`src/rtl/lif_pkg.sv`:
```
// rtl/lif_pkg.sv - shared sizing, field offsets and saturation helper for the LIF neuron
package lif_pkg;

  // Total configuration bits: N_SYN weights, threshold, leak shift, refractory count
  function automatic int cfg_bits(input int width, input int n_syn, input int leak_w, input int ref_w);
    return n_syn * width + width + leak_w + ref_w;
  endfunction

  // Field LSB positions inside the chain, layout MSB..LSB = {w[N-1]..w[0], thresh, leak, refrac}
  function automatic int refrac_lsb();
    return 0;
  endfunction

  function automatic int leak_lsb(input int ref_w);
    return ref_w;
  endfunction

  function automatic int thresh_lsb(input int leak_w, input int ref_w);
    return ref_w + leak_w;
  endfunction

  function automatic int w_lsb(input int width, input int leak_w, input int ref_w);
    return ref_w + leak_w + width;
  endfunction

  // Clamp an unsigned sum to the largest w-bit value
  function automatic logic [31:0] sat_u(input logic [31:0] s, input int w);
    logic [31:0] m;
    m = (32'd1 << w) - 32'd1;
    return (s > m) ? m : s;
  endfunction

endpackage

```
`src/rtl/lif_cfg_chain.sv`:
```
// rtl/lif_cfg_chain.sv - serial config shift chain, set_vars fall detect and shadow registers
module lif_cfg_chain
  import lif_pkg::*;
#(
  parameter int WIDTH  = 8,
  parameter int N_SYN  = 4,
  parameter int LEAK_W = 3,
  parameter int REF_W  = 4
) (
  input  logic                     clk,
  input  logic                     rst,
  input  logic                     set_vars,
  input  logic                     cfg_d,
  output logic [N_SYN*WIDTH-1:0]   w_bus,
  output logic [WIDTH-1:0]         thresh,
  output logic [LEAK_W-1:0]        leak,
  output logic [REF_W-1:0]         refrac,
  output logic                     commit
);

  localparam int CB     = cfg_bits(WIDTH, N_SYN, LEAK_W, REF_W);
  localparam int REF_L  = refrac_lsb();
  localparam int LEAK_L = leak_lsb(REF_W);
  localparam int TH_L   = thresh_lsb(LEAK_W, REF_W);
  localparam int W_L    = w_lsb(WIDTH, LEAK_W, REF_W);

  // Defaults: zero weights, all-ones threshold, no leak, no refractory
  localparam logic [CB-1:0] SHADOW_RST = CB'({WIDTH{1'b1}}) << TH_L;

  logic [CB-1:0] chain;
  logic [CB-1:0] shadow;
  logic          set_d;

  assign commit = set_d & ~set_vars;

  // Shift config in MSB-first while loading; remember last set_vars for the fall detect
  always_ff @(posedge clk or negedge rst) begin
    if (!rst) begin
      chain <= '0;
      set_d <= 1'b0;
    end else begin
      set_d <= set_vars;
      if (set_vars) chain <= {chain[CB-2:0], cfg_d};
    end
  end

  // Shadow copy only changes on the first cycle after a load ends
  always_ff @(posedge clk or negedge rst) begin
    if (!rst) shadow <= SHADOW_RST;
    else if (commit) shadow <= chain;
  end

  assign w_bus  = shadow[W_L +: N_SYN*WIDTH];
  assign thresh = shadow[TH_L +: WIDTH];
  assign leak   = shadow[LEAK_L +: LEAK_W];
  assign refrac = shadow[REF_L +: REF_W];

endmodule

```
`src/rtl/lif_neuron_multi.sv`:
```
// rtl/lif_neuron_multi.sv - leaky integrate-and-fire neuron with N_SYN weighted synapses
module lif_neuron_multi
  import lif_pkg::*;
#(
  parameter int WIDTH  = 8,
  parameter int N_SYN  = 4,
  parameter int LEAK_W = 3,
  parameter int REF_W  = 4
) (
  input  logic             clk,
  input  logic             rst,
  input  logic             set_vars,
  input  logic             cfg_d,
  input  logic [N_SYN-1:0] syn,
  output logic             axon,
  output logic [WIDTH-1:0] V,
  output logic             refr
);

  localparam int SUM_W = WIDTH + $clog2(N_SYN + 1);

  logic [N_SYN*WIDTH-1:0] w_bus;
  logic [WIDTH-1:0]       thresh;
  logic [LEAK_W-1:0]      leak;
  logic [REF_W-1:0]       refrac;
  logic                   commit;
  logic [REF_W-1:0]       ref_cnt;
  logic [WIDTH-1:0]       leaked;
  logic [SUM_W-1:0]       sum;
  logic [WIDTH-1:0]       sat;
  logic                   fire;
  logic                   hold;

  lif_cfg_chain #(
    .WIDTH (WIDTH),
    .N_SYN (N_SYN),
    .LEAK_W(LEAK_W),
    .REF_W (REF_W)
  ) u_cfg (
    .clk     (clk),
    .rst     (rst),
    .set_vars(set_vars),
    .cfg_d   (cfg_d),
    .w_bus   (w_bus),
    .thresh  (thresh),
    .leak    (leak),
    .refrac  (refrac),
    .commit  (commit)
  );

  // Neuron is frozen during load and during the commit cycle
  assign hold = set_vars | commit;

  // Leak, accumulate active synapse weights, clamp and compare against threshold
  always_comb begin
    leaked = (leak == '0) ? V : (V - (V >> leak));
    sum    = SUM_W'(leaked);
    for (int i = 0; i < N_SYN; i++) begin
      if (syn[i]) sum = sum + SUM_W'(w_bus[i*WIDTH +: WIDTH]);
    end
    sat  = WIDTH'(sat_u(32'(sum), WIDTH));
    fire = (sat >= thresh);
  end

  // Membrane, spike and refractory counter update
  always_ff @(posedge clk or negedge rst) begin
    if (!rst) begin
      V       <= '0;
      axon    <= 1'b0;
      ref_cnt <= '0;
    end else if (hold) begin
      V       <= '0;
      axon    <= 1'b0;
      ref_cnt <= '0;
    end else if (ref_cnt != '0) begin
      V       <= '0;
      axon    <= 1'b0;
      ref_cnt <= ref_cnt - 1'b1;
    end else if (fire) begin
      V       <= '0;
      axon    <= 1'b1;
      ref_cnt <= refrac;
    end else begin
      V       <= sat;
      axon    <= 1'b0;
    end
  end

  assign refr = (ref_cnt != '0);

endmodule
```
`config.mk`:
```
export PLATFORM = asap7
export DESIGN_NAME = lif_neuron_multi
export DESIGN_NICKNAME = d
export VERILOG_FILES = /design/src/rtl/lif_pkg.sv /design/src/rtl/lif_cfg_chain.sv /design/src/rtl/lif_neuron_multi.sv
export SDC_FILE = /design/constraint.sdc
export NUM_CORES = 1
export LEC_CHECK = 0
export BUFFER_PORTS_ARGS = -buffer_cell BUFx2_ASAP7_75t_R
export CORE_ASPECT_RATIO = 1.4
export CORE_MARGIN = 1
export CORE_UTILIZATION = 50
export CORNER = TC
export DETAILED_ROUTE_END_ITERATION = 8
export GPL_TIMING_DRIVEN = 0
export PLACE_DENSITY = 0.78
export SYNTH_ARGS = -nofsm -noshare
export SYNTH_HDL_FRONTEND = slang
export SYNTH_SLANG_ARGS = --single-unit
```
`constraint.sdc`:
```
# times in ps, capacitances in fF
create_clock -name clk -period 2170 [get_ports clk]
set_input_delay 325.5 -clock clk [delete_from_list [all_inputs] [get_ports clk]]
set_output_delay 325.5 -clock clk [all_outputs]
set_load 5 [all_outputs]
```
==> results.sh, run 1 <==
export IMPL_rr_endpoint="ref_cnt[0]"
export IMPL_avgSynthCellArea_um2=0.1382
export IMPL_crit_path_start_kind="flop"
export IMPL_swShare_pct=46.17
export IMPL_power_density_nw_per_um2=2860
export IMPL_grt_pass1_vias=7185
export IMPL_wl_m2_um=709
export IMPL_post_cts_setup_buffers=0
export IMPL_clock_skew_final_ps=5.158
export IMPL_wl_per_cell_um=2.027
export IMPL_yosys_area_top_type="DFFASRHQNx1"
export IMPL_r2r_setup_slack_ps=596
export IMPL_cts_max_level=3
export IMPL_grt_pass1_wl_mm=3.544
export IMPL_path_class="flop to flop"
export IMPL_synth_area_top_cells="DFFASRHQNx1, AND2x2, AOI21x1"
export IMPL_cts_sinks=108
export IMPL_dr_pass1_iters=4
export IMPL_timing_rr_start="u_cfg.shadow[4]"
export IMPL_yosysMostFrequentCell="DFFASRHQNx1"
export IMPL_path_max_fanout=10
export IMPL_power_frac_seq_pct=19.1
export IMPL_cts_tree="done"
export IMPL_die_area_um2=293.6
export IMPL_setup_viol=0
export IMPL_rr_worst_depth=45
export IMPL_clock_root_buffer="BUFx4"
export IMPL_yosysWarnings=1
export IMPL_synth_commonest_cells="DFFASRHQNx1, AND2x2, AOI21x1"
export IMPL_first_iter_violations=213
export IMPL_crit_path_top_delay_cell="FAx1"
export IMPL_cp_required_ps=2235
export IMPL_async_reset_ff_share_pct=100.0
export IMPL_crit_path_frequent_cell="FAx1"
export IMPL_drive_above_1_share_pct=33.71
export IMPL_grt_start_max_net_pins=46
export IMPL_cts_made_buffers=9
export IMPL_finalCriticalPeriod_ps=1574
export IMPL_post_route_period_util_pct=72.54
export IMPL_timing_slew_headroom_pct=66.26
export IMPL_viasPerCell=7.285
export IMPL_rsz0062_at_grt="false"
export IMPL_p_sw_mw=0.1667
export IMPL_ctsLongestPathBuffers=2
export IMPL_nets=992
export IMPL_grt_overflow=0
export IMPL_synthCells=826
export IMPL_critPathMaxStageDelay_ps=89
export IMPL_wirelength_mm=2.217
export IMPL_outcome="completed"
export IMPL_worst_pin_slew_ps=108.0
export IMPL_dp_hpwl_mm=1.808
export IMPL_start_util_pct=51.04
export IMPL_p_clk_share_pct=8.5
export IMPL_rows=65
export IMPL_end_kind="flop"
export IMPL_p_comb_share_pct=72.4
export IMPL_netlist_area_leader_share_pct=35.86
export IMPL_insertion_delay_ps=66
export IMPL_port_buffers=14
export IMPL_maxCapViolCount=0
export IMPL_ir_worst_vdd_uv=1013
export IMPL_drc=0
export IMPL_gp_congestion=0.6043
export IMPL_antenna_left=0
export IMPL_critPathArrivalTime_ps=1639
export IMPL_p_int_mw=0.1942
export IMPL_finalSetupTns_ps=0
export IMPL_slew_violations=0
export IMPL_ys_ff_latch=108
export IMPL_via_count=7970
export IMPL_startpoint="u_cfg.shadow[4]"
export IMPL_dr_wl_m3_mm=1.321
export IMPL_syn_area_um2=114.2
export IMPL_die_h_um=19.88
export IMPL_yosysSeqAreaShare_pct=35.86
export IMPL_p_leak_nw=100.3
export IMPL_wl_m4_um=145
export IMPL_fmax_mhz=635.3
export IMPL_finalHoldViolCount=0
export IMPL_hp_class="flop to flop"
export IMPL_area_growth_pct=10.55
export IMPL_grt_usage_pct=9.481
export IMPL_dominantRegCellSynth="DFFASRHQNx1"
export IMPL_io_pins=18
export IMPL_whs_ps=56.17
export IMPL_holdBufCountCts=0
export IMPL_path_clk_slew_ps=28
export IMPL_diodes=0
export IMPL_crit_end="ref_cnt[0]"
export IMPL_die_w_um=14.77
export IMPL_cts_resized_gates=0
export IMPL_core_um2=223.7
export IMPL_synth_distinct_cells=42
flip-flops by register name, indices dropped and copies added (netlist names):
name          count
V                 8
u_cfg.shadow     47
u_cfg.set_d       1
axon              1
u_cfg.chain      47
ref_cnt           4
worst min path at each step:
stage | endpoint | start | cells after the start | slack [ps]
after floorplan | u_cfg.shadow[7] | u_cfg.shadow[7] | 1 | 55
after global placement | u_cfg.shadow[8] | u_cfg.shadow[8] | 1 | 57
after detailed placement | u_cfg.shadow[8] | u_cfg.shadow[8] | 1 | 58
after CTS | u_cfg.shadow[8] | u_cfg.shadow[8] | 1 | 56
after global routing | u_cfg.chain[46] | u_cfg.chain[46] | 1 | 59
final | u_cfg.shadow[8] | u_cfg.shadow[8] | 1 | 56
area by class of cell:
| type | instances | area (um^2) |
|---|---|---|
| Sequential cell | 108 | 40.94 |
| Buffer | 51 | 3.864 |
| Clock inverter | 1 | 0.07290 |
| Clock buffer | 14 | 1.589 |
| Fill cell | 1159 | 97.45 |
| Tap cell | 130 | 3.791 |
| Multi-Input combinational cell | 603 | 66.50 |
| Tie cell | 108 | 4.724 |
| Timing Repair Buffer | 16 | 1.910 |
| Inverter | 63 | 2.814 |
power by group through the flow:
stage	Combinational [mW]	Clock [mW]	Sequential (mW)
5_1_grt	0.273	0.0325	0.0693
3_5_place_dp	0.259	0	0.0706
4_1_cts	0.260	0.0309	0.0689
6_report	0.261	0.0307	0.0688
3_3_place_gp	0.256	0	0.0707
2_1_floorplan	0.233	0	0.0694
routing by layer:
| metal | vias to the layer above | share of wire (%) | track usage, % |
|---|---|---|---|
| M1 | 2979 | - | - |
| M2 | 4533 | 32 | 18.98 |
| M5 | 0 | 1.8 | 2.043 |
| M7 | - | 0 | 0 |
| M4 | 37 | 6.5 | 1.154 |
| M6 | 0 | 0 | 0 |
| M3 | 421 | 60 | 23.13 |
worst max-delay path: cells and delay by family, from the launching register on:
| family | cells | cell delay [ps] |
|---|---|---|
| AND/OR/NAND/NOR | 10 | 239 |
| buffers and inverters | 9 | 279 |
| adder cells (fa/ha/maj) | 10 | 455 |
| XOR/XNOR | 2 | 89 |
| flip-flops | 1 | 85 |
| AO/OA/AOI/OAI | 14 | 416 |
metrics by stage:
| stage | instances | total power, mW | setup WS, ps | util, % | instance area, um^2 |
|---|---|---|---|---|---|
| floorplan | 933 | 0.3022 | 743.3 | - | 118.8 |
| global placement | 1077 | 0.3271 | 623.8 | 55.29 | 123.7 |
| detailed placement | 1079 | 0.3295 | 611.5 | 55.68 | 124.5 |
| CTS | 1094 | 0.3598 | 605.6 | 56.43 | 126.2 |
| global route | 1094 | 0.3744 | 546.1 | 56.43 | 126.2 |
| finish | 1094 | 0.3610 | 596.0 | 56.43 | 126.2 |
placed cells by master, fill, tap and decap left out, types with 21 or more instances in the layout:
cell           n
DFFASRHQNx1  108
AO21x1        36
BUFx2         60
AOI21x1       72
NAND2x1       67
OA21x2        52
INVx1         61
OR2x2         21
FAx1          24
AND2x2       105
NOR2x1        24
TIEHIx1      108
kinds of logic after synthesis:
kind of cell | count (synthesis) | share of synthesized area (%)
simple gates | 311 | 25.08
compound gates | 239 | 25.04
buf+inv | 114 | 5.849
flops | 108 | 35.86
fa+ha+maj | 34 | 5.441
xor+xnor | 19 | 2.682
other cells | 1 | 0.03831
Note: power is estimated with default switching activity, not from simulation.
==> run 2, diff against run 1 <==
Clock period 2170 ps to 1520 ps, I/O delays scaled along.
==> results.sh, run 2 (synthesis results as in run 1) <==
export IMPL_outcome="completed"
export IMPL_antenna_left=0
export IMPL_drc=0
export IMPL_slew_violations=0
export IMPL_die_h_um=19.88
export IMPL_path_class="flop to flop"
export IMPL_first_iter_violations=249
export IMPL_viasPerCell=7.271
export IMPL_power_total_mw=0.5259
export IMPL_dr_pass1_iters=4
export IMPL_place_area_um2=124.5
export IMPL_rows=65
export IMPL_path_max_fanout=10
export IMPL_setup_viol=0
export IMPL_gp_congestion=0.6043
export IMPL_drive_above_1_share_pct=34.26
export IMPL_start_util_pct=51.04
export IMPL_dpl_cell_count=1079
export IMPL_cp_required_ps=1584
export IMPL_area_growth_pct=11.18
export IMPL_cts_tree="done"
export IMPL_post_route_period_util_pct=97.01
export IMPL_crit_path_top_delay_cell="FAx1"
export IMPL_top_regs="u_cfg.chain x47, u_cfg.shadow x47, V x8"
export IMPL_critPathArrivalTime_ps=1539
export IMPL_core_um2=223.7
export IMPL_hp_class="flop to flop"
export IMPL_maxCapViolCount=0
export IMPL_grt_usage_pct=9.491
export IMPL_insertion_delay_ps=67
export IMPL_multiInputGateArea_um2=66.50
export IMPL_grt_overflow=0
export IMPL_wl_m2_um=694
export IMPL_cts_sinks=108
export IMPL_cts_made_buffers=9
export IMPL_dr_wl_m3_mm=1.316
export IMPL_ctsLongestPathBuffers=2
export IMPL_die_w_um=14.77
export IMPL_p_leak_nw=101.4
export IMPL_die_area_um2=293.6
export IMPL_diodes=0
export IMPL_critPathMaxStageDelay_ps=76
export IMPL_worst_pin_slew_ps=81.80
export IMPL_top_layer_used="M5"
export IMPL_nets=1000
export IMPL_finalHoldViolCount=0
export IMPL_cts_max_level=3
export IMPL_grt_start_max_net_pins=46
export IMPL_cts_resized_gates=0
export IMPL_fmax_mhz=678.2
export IMPL_timing_slew_headroom_pct=74.44
export IMPL_fillers=1156
export IMPL_grt_pass1_vias=7196
export IMPL_wl_per_cell_um=2.012
export IMPL_power_density_nw_per_um2=4144
export IMPL_wirelength_mm=2.217
export IMPL_layout_common_cells="DFFASRHQNx1, TIEHIx1, AND2x2"
export IMPL_end_kind="flop"
export IMPL_via_count=8013
export IMPL_final_cell_area_um2=126.9
export IMPL_wl_m4_um=159
export IMPL_crit_path_start_kind="flop"
export IMPL_ir_worst_vdd_uv=1436
export IMPL_grt_pass1_wl_mm=3.547
export IMPL_port_buffers=14
export IMPL_crit_path_frequent_cell="FAx1"
export IMPL_io_pins=18
export IMPL_stdcell_count=1102
export IMPL_clock_root_buffer="BUFx4"
export IMPL_path_clk_slew_ps=28
export IMPL_dp_hpwl_mm=1.808
export IMPL_finalCriticalPeriod_ps=1474
export IMPL_regArea_um2=40.94
export IMPL_clock_skew_final_ps=5.149
[run 2: changes by cell type in the layout (fill, tap and decap cells not counted), sizes merged]
cell  delta
BUF      +8
[run 2: area by class of cell]
type	instances	area share, %
Multi-Input combinational cell	603	52.40
Tie cell	108	3.722
Clock inverter	1	0.05744
Timing Repair Buffer	25	2.125
Sequential cell	108	32.26
Clock buffer	14	1.252
Inverter	63	2.217
Tap cell	130	2.987
Buffer	50	2.987
[run 2: per-layer routing]
| layer | global-route usage (%) | vias up |
|---|---|---|
| M6 | 0 | 0 |
| M1 | - | 2995 |
| M5 | 2.043 | 0 |
| M7 | 0 | - |
| M4 | 1.154 | 40 |
| M2 | 18.99 | 4549 |
| M3 | 23.16 | 429 |
[run 2: metrics by stage]
stage	TNS (ps)	util, %	hold slack [ps]	worst slack [ps]
CTS	0	56.51	56.44	0.01688
floorplan	0	-	54.56	93.33
global placement	-93.91	55.29	57.36	-26.22
finish	0	56.75	56.12	45.51
detailed placement	-223.1	55.68	57.82	-38.48
global route	-0.6741	56.75	58.91	-0.6741
[run 2: worst max-delay path: cells and delay by family, from the launching register on]
kind | cells | cell delay (ps)
AOI/OAI and AO/OA | 15 | 447
adders and majority gates | 9 | 319
and+or+nand+nor | 11 | 240
buffers and inverters | 8 | 225
xor gates and xnor gates | 4 | 163
DFF | 1 | 70
[run 2: where the power goes]
part / switching (mW) / internal (mW) / total (mW)
combinational: 0.205 / 0.179 / 0.384
clock: 0.0250 / 0.0189 / 0.0438
sequential: 0.0102 / 0.0878 / 0.0980
[run 2: worst paths after layout]
kind,slack [ps],endpoint,startpoint,cells past startpoint
setup / recovery,46,ref_cnt[0],u_cfg.shadow[5],47
hold / removal,56,u_cfg.shadow[8],u_cfg.shadow[8],1
setup reg to reg,46,ref_cnt[0],u_cfg.shadow[5],47
max in group asynchronous,1211,u_cfg.shadow[7],rst,3
hold reg to reg,56,u_cfg.shadow[8],u_cfg.shadow[8],1
min in group asynchronous,163,u_cfg.chain[26],rst,1
[run 2: repair_timing]
item,4_1_cts,5_1_grt
setup endpoints to repair,13,13
pin swaps,3,3
hold buffers,0,0
setup buffers,2,7
